**config.mk**
```make
export PLATFORM = asap7
export DESIGN_NAME = reg_file_sb
export DESIGN_NICKNAME = d
export VERILOG_FILES = /design/src/rtl/reg_file_sb.sv
export SDC_FILE = /design/constraint.sdc
export NUM_CORES = 1
export LEC_CHECK = 0
export BUFFER_PORTS_ARGS = -buffer_cell BUFx2_ASAP7_75t_R
export CORE_ASPECT_RATIO = 0.6
export CORE_UTILIZATION = 45
export CORNER = TC
export DETAILED_ROUTE_END_ITERATION = 10
export GPL_ROUTABILITY_DRIVEN = 0
export SLEW_MARGIN = 40
export SYNTH_ARGS = -nofsm -noshare
export SYNTH_HDL_FRONTEND = slang
export SYNTH_SLANG_ARGS = --single-unit
```
**constraint.sdc**
```tcl
# times in ps, capacitances in fF
create_clock -name clk -period 1130 [get_ports clk]
set_input_delay 56.5 -clock clk [delete_from_list [all_inputs] [get_ports clk]]
set_output_delay 56.5 -clock clk [all_outputs]
set_load 1 [all_outputs]
```
**src/rtl/reg_file_sb.sv**
```systemverilog
// ---------------------------------------------------------------------------
// reg_file_sb
// 2-read / 1-write register file (DATA_W x 2**ADDR_W) with a scoreboard that
// tracks registers holding an outstanding write.
//   - Same-cycle write-to-read bypass on both read ports.
//   - Optional hard-wired zero register (ZERO_REG=1).
//   - Read port 2 can be replaced by a zero-extended immediate.
//   - Busy bit per register: set at issue, cleared at write-back.
//
// Ports
//   clk, reset              clock; synchronous active-high reset
//   wr_en/wr_addr/wr_data   write-back port
//   rd_addr1, rd_addr2      read addresses (combinational reads)
//   imm_sel, imm_val        immediate override for read port 2
//   issue_en, issue_addr    destination of a newly issued instruction
//   rd_data1, rd_data2      read data (bypassed, zero-register aware)
//   stall                   a needed source is busy and not bypassed
//   busy_cnt                number of registers currently marked busy
// ---------------------------------------------------------------------------
module reg_file_sb #(
    parameter int DATA_W   = 16,
    parameter int ADDR_W   = 4,
    parameter int IMM_W    = 4,
    parameter int ZERO_REG = 0
) (
    input  logic              clk,
    input  logic              reset,
    input  logic              wr_en,
    input  logic [ADDR_W-1:0] wr_addr,
    input  logic [DATA_W-1:0] wr_data,
    input  logic [ADDR_W-1:0] rd_addr1,
    input  logic [ADDR_W-1:0] rd_addr2,
    input  logic              imm_sel,
    input  logic [IMM_W-1:0]  imm_val,
    input  logic              issue_en,
    input  logic [ADDR_W-1:0] issue_addr,
    output logic [DATA_W-1:0] rd_data1,
    output logic [DATA_W-1:0] rd_data2,
    output logic              stall,
    output logic [ADDR_W:0]   busy_cnt
);

    localparam int DEPTH = 1 << ADDR_W;
    localparam bit HAS_ZERO = (ZERO_REG != 0);

    logic [DATA_W-1:0] regs_q [DEPTH];
    logic [DATA_W-1:0] regs_d [DEPTH];
    logic [DEPTH-1:0]  busy_q, busy_d;
    logic [ADDR_W:0]   busy_cnt_q, busy_cnt_d;

    logic wr_ok;     // write actually lands in the array
    logic cnt_inc;   // a clear busy bit is being set
    logic cnt_dec;   // a set busy bit is being cleared

    // ---------------- next-state logic ----------------
    always_comb begin
        // NOTE: every signal written here gets a default first so no latch is inferred.
        regs_d     = regs_q;
        busy_d     = busy_q;
        busy_cnt_d = busy_cnt_q;

        wr_ok = wr_en && !(HAS_ZERO && wr_addr == '0);
        if (wr_ok) begin
            regs_d[wr_addr] = wr_data;
        end

        // Write-back clears first so a same-cycle issue to the same register wins.
        if (wr_en) begin
            busy_d[wr_addr] = 1'b0;
        end
        if (issue_en) begin
            busy_d[issue_addr] = 1'b1;
        end
        if (HAS_ZERO) begin
            busy_d[0] = 1'b0;
        end

        // Incremental count: only real 0->1 and 1->0 transitions move it.
        cnt_inc = issue_en && !busy_q[issue_addr] && !(HAS_ZERO && issue_addr == '0);
        cnt_dec = wr_en && busy_q[wr_addr] && !(issue_en && issue_addr == wr_addr);
        case ({cnt_inc, cnt_dec})
            2'b10:   busy_cnt_d = busy_cnt_q + 1'b1;
            2'b01:   busy_cnt_d = busy_cnt_q - 1'b1;
            default: busy_cnt_d = busy_cnt_q;
        endcase
    end

    // ---------------- state registers ----------------
    // NOTE: non-blocking assignments so every flop samples pre-edge values.
    always_ff @(posedge clk) begin
        if (reset) begin
            // NOTE: the array is reset because architectural registers must read 0 after reset.
            for (int i = 0; i < DEPTH; i++) begin
                regs_q[i] <= '0;
            end
            busy_q     <= '0;
            busy_cnt_q <= '0;
        end else begin
            for (int i = 0; i < DEPTH; i++) begin
                regs_q[i] <= regs_d[i];
            end
            busy_q     <= busy_d;
            busy_cnt_q <= busy_cnt_d;
        end
    end

    // ---------------- read ports and hazard ----------------
    logic [DATA_W-1:0] rd_raw1, rd_raw2;
    logic              eff_busy1, eff_busy2;

    always_comb begin
        rd_raw1 = regs_q[rd_addr1];
        if (HAS_ZERO && rd_addr1 == '0) begin
            rd_raw1 = '0;
        end else if (wr_en && wr_addr == rd_addr1) begin
            rd_raw1 = wr_data;
        end

        rd_raw2 = regs_q[rd_addr2];
        if (HAS_ZERO && rd_addr2 == '0) begin
            rd_raw2 = '0;
        end else if (wr_en && wr_addr == rd_addr2) begin
            rd_raw2 = wr_data;
        end

        // An in-flight write-back resolves the hazard through the bypass.
        eff_busy1 = busy_q[rd_addr1] && !(wr_en && wr_addr == rd_addr1);
        eff_busy2 = busy_q[rd_addr2] && !(wr_en && wr_addr == rd_addr2);

        if (reset) begin
            rd_data1 = '0;
            rd_data2 = '0;
            stall    = 1'b0;
        end else begin
            rd_data1 = rd_raw1;
            rd_data2 = imm_sel ? DATA_W'(imm_val) : rd_raw2;
            stall    = eff_busy1 || (eff_busy2 && !imm_sel);
        end
    end

    assign busy_cnt = busy_cnt_q;

endmodule

```
==> results.toml, run 1 <==
[drt]
vias = 21900
ant_nets = 0
drc = 0
drt-initial-drc-count = 700
routed_wl_um = 7960
firstDrtPassIters = 7
routed_via_density = 9.62
wl_per_cell_um = 3.50

[worst_setup_path]
crit_path_max_fanout = 70
arrival_ps = 623
crit_type = "input port to output pin"
cp-end-kind = "output pin"
start_kind = "input port"
critPathRequiredTime_ps = 1074
r2r_slack_ps = 677

[clock_network]
cts_sinks = 277
clock_latency_ps = 89
clk_pin_slew_worst_paths_ps = 19
cts_buffer_depth = 3
ctsHoldBuffers = 0
ctsResizeCount = 0
htreeDepth = 1
numCtsBuffers = 16
cts_setup_buffers = 0
cts_root_buf = "BUFx8"
tritoncts = "built"

[grt]
grt_pass1_wl_um = 11200
grt_use_total = 0.138
grt_pass1_vias = 17800
grt_max_degree = 113
grt-ovfl-total = 0

[floorplanning]
die_h_um = 20.5
start_util = 0.454
ios = 79
coreArea_um2 = 564
rows = 68
dieArea_um2 = 672
chipWidth_um = 32.8

[placement]
port_buffers = 78
placed_area_um2 = 255
dp_hpwl_um = 4660

[synthesis]
seq_area_frac_synth = 0.315
yosys_register_bits = 277
yosys_warnings = 1
syn_nets = 2223
yosys_most_used_dff = "DFFHQNx1"
synth.distinct_cells = 35
ys_async_sr_fraction = 0
syn_avg_cell_area_um2 = 0.117
yosysTopAreaCell = "DFFHQNx1"
syn-instance-count = 2180
synth_top_area_share = 0.315
yosys-top-cells-area = "DFFHQNx1, OA211x2, NAND2x1, BUFx2, OR3x1"
synth_area_um2 = 256

[timing]
skew_ps = 9.45
max_slew_margin = 0.364
tns_ps = 0
setup_viol = 0
layout_min_cycle_time_ps = 680
finalHoldViolCount = 0
slew_viol_final = 0
grt_setup_unrepaired = "no"
tightest_slew_ps = 203
max_freq_mhz = 1470
period_share = 0.601

[worst_hold_path]
hp-class = "input port to register"

[final_layout]
antenna_cells = 0
nNetsFinal = 2138
fillCellCount = 2872
drive_gt1_frac = 0.379
finalInstanceArea_um2 = 266
area_growth_pct = 3.95

[run]
drv_cap = 0

[power]
p_leak_nw = 253
p_per_area_nw_per_um2 = 2510
peakVddDrop_mv = 1.43

[outcome]
outcome = "finished clean"
## cell families after synthesis
family                     count (synthesis)  share of synthesized area
adders and majority gates                  2                    0.00159
buffers and inverters                    407                     0.0978
xor gates and xnor gates                  11                    0.00689
DFF                                      277                      0.315
and+or+nand+nor                          720                      0.248
AOI/OAI and AO/OA                        763                      0.330
## worst max-delay path, cell delays in order
cell     delay, ps
BUFx8           28
BUFx24          42
BUFx10          54
BUFx24          34
BUFx24          67
OA211x2         57
OR3x1           30
OA211x2         40
OR3x1           31
OA211x2         38
BUFx2           22
## sequential cells by signal, summed over array words and instances, names as in the netlist
register  count
busy_q       16
busy_cnt      5
regs_q      256
## Yosys cell counts (7+ instances only)
cell type and count:
AND2x2 13, AND3x1 51, AO21x1 155, BUFx2 225, BUFx3 8, DFFHQNx1 277, INVx1 169, NAND2x1 429
NOR2x1 40, OA211x2 576, OA21x2 17, OR2x2 7, OR3x1 169, XOR2x2 9
## placed cells by master, fill, tap and decap left out, types with 9 or more instances in the layout
cell	instances
BUFx3	22
INVx1	165
DFFHQNx1	277
XOR2x2	9
BUFx6f	11
BUFx2	78
AO21x1	155
OR3x1	169
NAND2x1	429
NOR2x1	40
OA211x2	576
BUFx16f	20
AND2x2	13
AND3x1	51
OA21x2	17
## report_power, final
part | internal [mW] | leakage, nW | switching, mW
clock network | 0.115 | 9.75 | 0.108
logic | 0.0646 | 182 | 0.0744
registers | 0.301 | 61.0 | 0.00597
total | 0.480 | 253 | 0.188
## per-stage QoR
stage                     total power, mW  hold slack [ps]  utilization  setup slack (ps)  std cells
after floorplan                     0.426             53.7            -               714       2180
after global placement              0.449             70.7        0.447               523       2217
after detailed placement            0.451             72.0        0.452               548       2228
after CTS                           0.664             12.5        0.464               542       2256
after global routing                0.681             11.0        0.472               475       2276
final                               0.669             16.4        0.472               450       2276
## worst paths after layout
kind	depth (start not counted)	startpoint	endpoint
worst max register to register	11	busy_q[1]$_SDFF_PP0_	busy_cnt[3]$_SDFFE_PP0P_
worst min register to register	2	busy_cnt[3]$_SDFFE_PP0P_	busy_cnt[3]$_SDFFE_PP0P_
worst max-delay path	11	rd_addr2[0]	rd_data2[4]
worst min-delay path	2	reset	busy_cnt[3]$_SDFFE_PP0P_
## per-layer routing
layer | track usage | up-vias | wire length (µm)
M5 | 0.0152 | 2 | 138
M7 | 0 | - | 0
M6 | 0 | 0 | 0
M3 | 0.260 | 1935 | 3550
M2 | 0.349 | 12300 | 3110
M4 | 0.0451 | 133 | 1160
M1 | - | 7567 | -
## layout make-up
class	instances	area [µm²]	area share
repair buffers	133	16.1	0.0605
clock buffers	25	6.23	0.0234
inverters	171	7.61	0.0286
flip-flops and latches	277	80.8	0.303
multi-input cells	1496	150	0.565
clock inverters	3	0.219	0.000822
well taps	171	4.99	0.0187
Power figures use the tool's default switching activity.
==> run 2, diff against run 1 <==
--- a/config.mk
+++ b/config.mk
@@ -11,6 +11,7 @@
 export CORNER = TC
 export DETAILED_ROUTE_END_ITERATION = 10
 export GPL_ROUTABILITY_DRIVEN = 0
+export PLACE_DENSITY = 0.66
 export SLEW_MARGIN = 40
 export SYNTH_ARGS = -nofsm -noshare
 export SYNTH_HDL_FRONTEND = slang
==> constraint.sdc (replaced) <==
# times in ps, capacitances in fF
create_clock -name clk -period 570 [get_ports clk]
set_input_delay 28.5 -clock clk [delete_from_list [all_inputs] [get_ports clk]]
set_output_delay 28.5 -clock clk [all_outputs]
set_load 1 [all_outputs]
==> run 2 against run 1 <==
Against the previous run:
- final cell count is 1.1% higher
- total power rose by 100%
- first-iteration DRC count decreased by 17%
- via count up 0.40%
- flip-flop and latch count unchanged
- sequential power rose by 98%
- worst setup slack worse by 320 ps
- core utilization down 0.26 points
- combinational power grew 95%
- clock power up 110%
- global-route usage down 0.078 points
- largest power group unchanged
==> results.toml, run 2 (synthesis gave the netlist of run 1 again) <==
[clock_network]
clock_latency_ps = 90
cts_root_buf = "BUFx8"
cts_sinks = 277
cts_buffer_depth = 3
numCtsBuffers = 16
htreeDepth = 1
tritoncts = "built"
cts_setup_buffers = 0
clk_pin_slew_worst_paths_ps = 20

[floorplanning]
chipWidth_um = 32.8
dieArea_um2 = 672
coreArea_um2 = 564
ios = 79
start_util = 0.454
die_h_um = 20.5
rows = 68

[placement]
dp_slack_ps = 126
dp_hpwl_um = 4720
port_buffers = 78

[drt]
routed_via_density = 9.55
drc = 0
drt-initial-drc-count = 579
firstDrtPassIters = 4
ant_nets = 0
vias = 22000
routed_wl_um = 7930
wl_per_cell_um = 3.45

[final_layout]
final_common_cell = "OA211x2"
regMostFlops = "regs_q"
antenna_cells = 0
nNetsFinal = 2165
final_cell_mix = "OA211x2, NAND2x1, DFFHQNx1, OR3x1, INVx1"
drive_gt1_frac = 0.386
area_growth_pct = 3.38
fillCellCount = 2831
largest_reg_flops = 256

[worst_setup_path]
cpPeakStageDelay_ps = 77
reg2regPathDepth = 11
r2r_slack_ps = 129
reg2reg_from = "busy_q[1]$_SDFF_PP0_"
start_kind = "register"
cp-end-kind = "register"
cp_num_buf_inv = 1
crit_family = "simple AND/OR/NAND/NOR gates"
crit_path_max_fanout = 6
cpMaxStageDelayCell = "DFFHQNx1"
crit_chain = "NAND2x1, OA211x2, OA211x2, OR4x2, AND2x2, FAx1, INVx1, FAx1, NOR3x1, OR3x1, AOI21x1"
startpoint = "busy_q[1]$_SDFF_PP0_"
arrival_ps = 513
r2r_end = "busy_cnt[3]$_SDFFE_PP0P_"
crit_type = "register to register"
critPathRequiredTime_ps = 643

[worst_hold_path]
hp-class = "input port to register"
worstHoldEndpoint = "regs_q[109]$_SDFFE_PP0P_"
min_path_cells = 3
hold_path.startpoint = "wr_data[13]"

[power]
peakVddDrop_mv = 2.84
p_leak_nw = 249
p_per_area_nw_per_um2 = 5070

[outcome]
outcome = "finished clean"

[grt]
grt_pass1_wl_um = 11200
grt_pass1_vias = 17900
grt_use_total = 0.137
grt-ovfl-total = 0
grt_max_degree = 83

[timing]
layout_min_cycle_time_ps = 441
period_share = 0.773
tns_ps = 0
max_freq_mhz = 2270
max_slew_margin = 0.381
grt_setup_unrepaired = "no"
setup_viol = 0
tightest_slew_ps = 198
fin_ws_ps = 129
finalHoldViolCount = 0
skew_ps = 7.61
slew_viol_final = 0

[run]
drv_cap = 0
## run 2: cell count changes in the layout (fill, tap and decap cells not counted), sizes merged
cell / previous run / this run
BUF: 158 / 184
INV: 174 / 173
## run 2: metal layers
| layer | up-vias | wire [µm] | global-route usage |
|---|---|---|---|
| M1 | 7619 | - | - |
| M2 | 12100 | 3020 | 0.346 |
| M3 | 2049 | 3480 | 0.255 |
| M4 | 200 | 1220 | 0.0422 |
| M5 | 4 | 211 | 0.0231 |
| M6 | 2 | 0 | 0 |
| M7 | - | 1 | 0.000256 |
## run 2: worst max path at each step
stage                                           to  slack [ps]  cells after the start
after floorplan           busy_cnt[3]$_SDFFE_PP0P_         159                     12
final                     busy_cnt[3]$_SDFFE_PP0P_         129                     11
after CTS                 busy_cnt[3]$_SDFFE_PP0P_         130                     11
after global placement    busy_cnt[3]$_SDFFE_PP0P_         129                     12
after detailed placement  busy_cnt[3]$_SDFFE_PP0P_         126                     12
after global routing      busy_cnt[3]$_SDFFE_PP0P_         121                     11
## run 2: power by group
part	total (mW)	leakage (nW)	internal, mW	switching, mW
Sequential	0.608	61.0	0.596	0.0118
Combinational	0.271	178	0.123	0.148
Clock	0.463	10.5	0.247	0.216
Total	1.34	249	0.965	0.376
## run 2: metrics by stage
stage / power (mW) / utilization / hold WS [ps] / std cells / area, µm²
3_3_place_gp: 0.888 / 0.451 / 70.0 / 2241 / 254
2_1_floorplan: 0.843 / - / 25.7 / 2180 / 256
6_report: 1.34 / 0.469 / 11.5 / 2301 / 265
3_5_place_dp: 0.891 / 0.453 / 70.1 / 2248 / 256
4_1_cts: 1.33 / 0.468 / 8.57 / 2295 / 264
5_1_grt: 1.36 / 0.469 / 9.25 / 2301 / 265
## run 2: area by class of cell
| cell class | instances | area, µm² | area share |
|---|---|---|---|
| Clock buffer | 24 | 6.60 | 0.0249 |
| Clock inverter | 2 | 0.219 | 0.000826 |
| Multi-Input combinational cell | 1496 | 150 | 0.568 |
| Sequential cell | 277 | 80.8 | 0.305 |
| Timing Repair Buffer | 160 | 14.3 | 0.0541 |
| Tap cell | 171 | 4.99 | 0.0188 |
| Inverter | 171 | 7.58 | 0.0286 |
## run 2: worst min-delay path, cell delays in order
cell     delay, ps
BUFx2           15
BUFx2           35
OA211x2         39
## run 2: what timing repair did
| action | 4_1_cts | 5_1_grt |
|---|---|---|
| hold buffers | 21 | 0 |
| hold endpoints to repair | 194 | 0 |
| resized for setup | 0 | 0 |
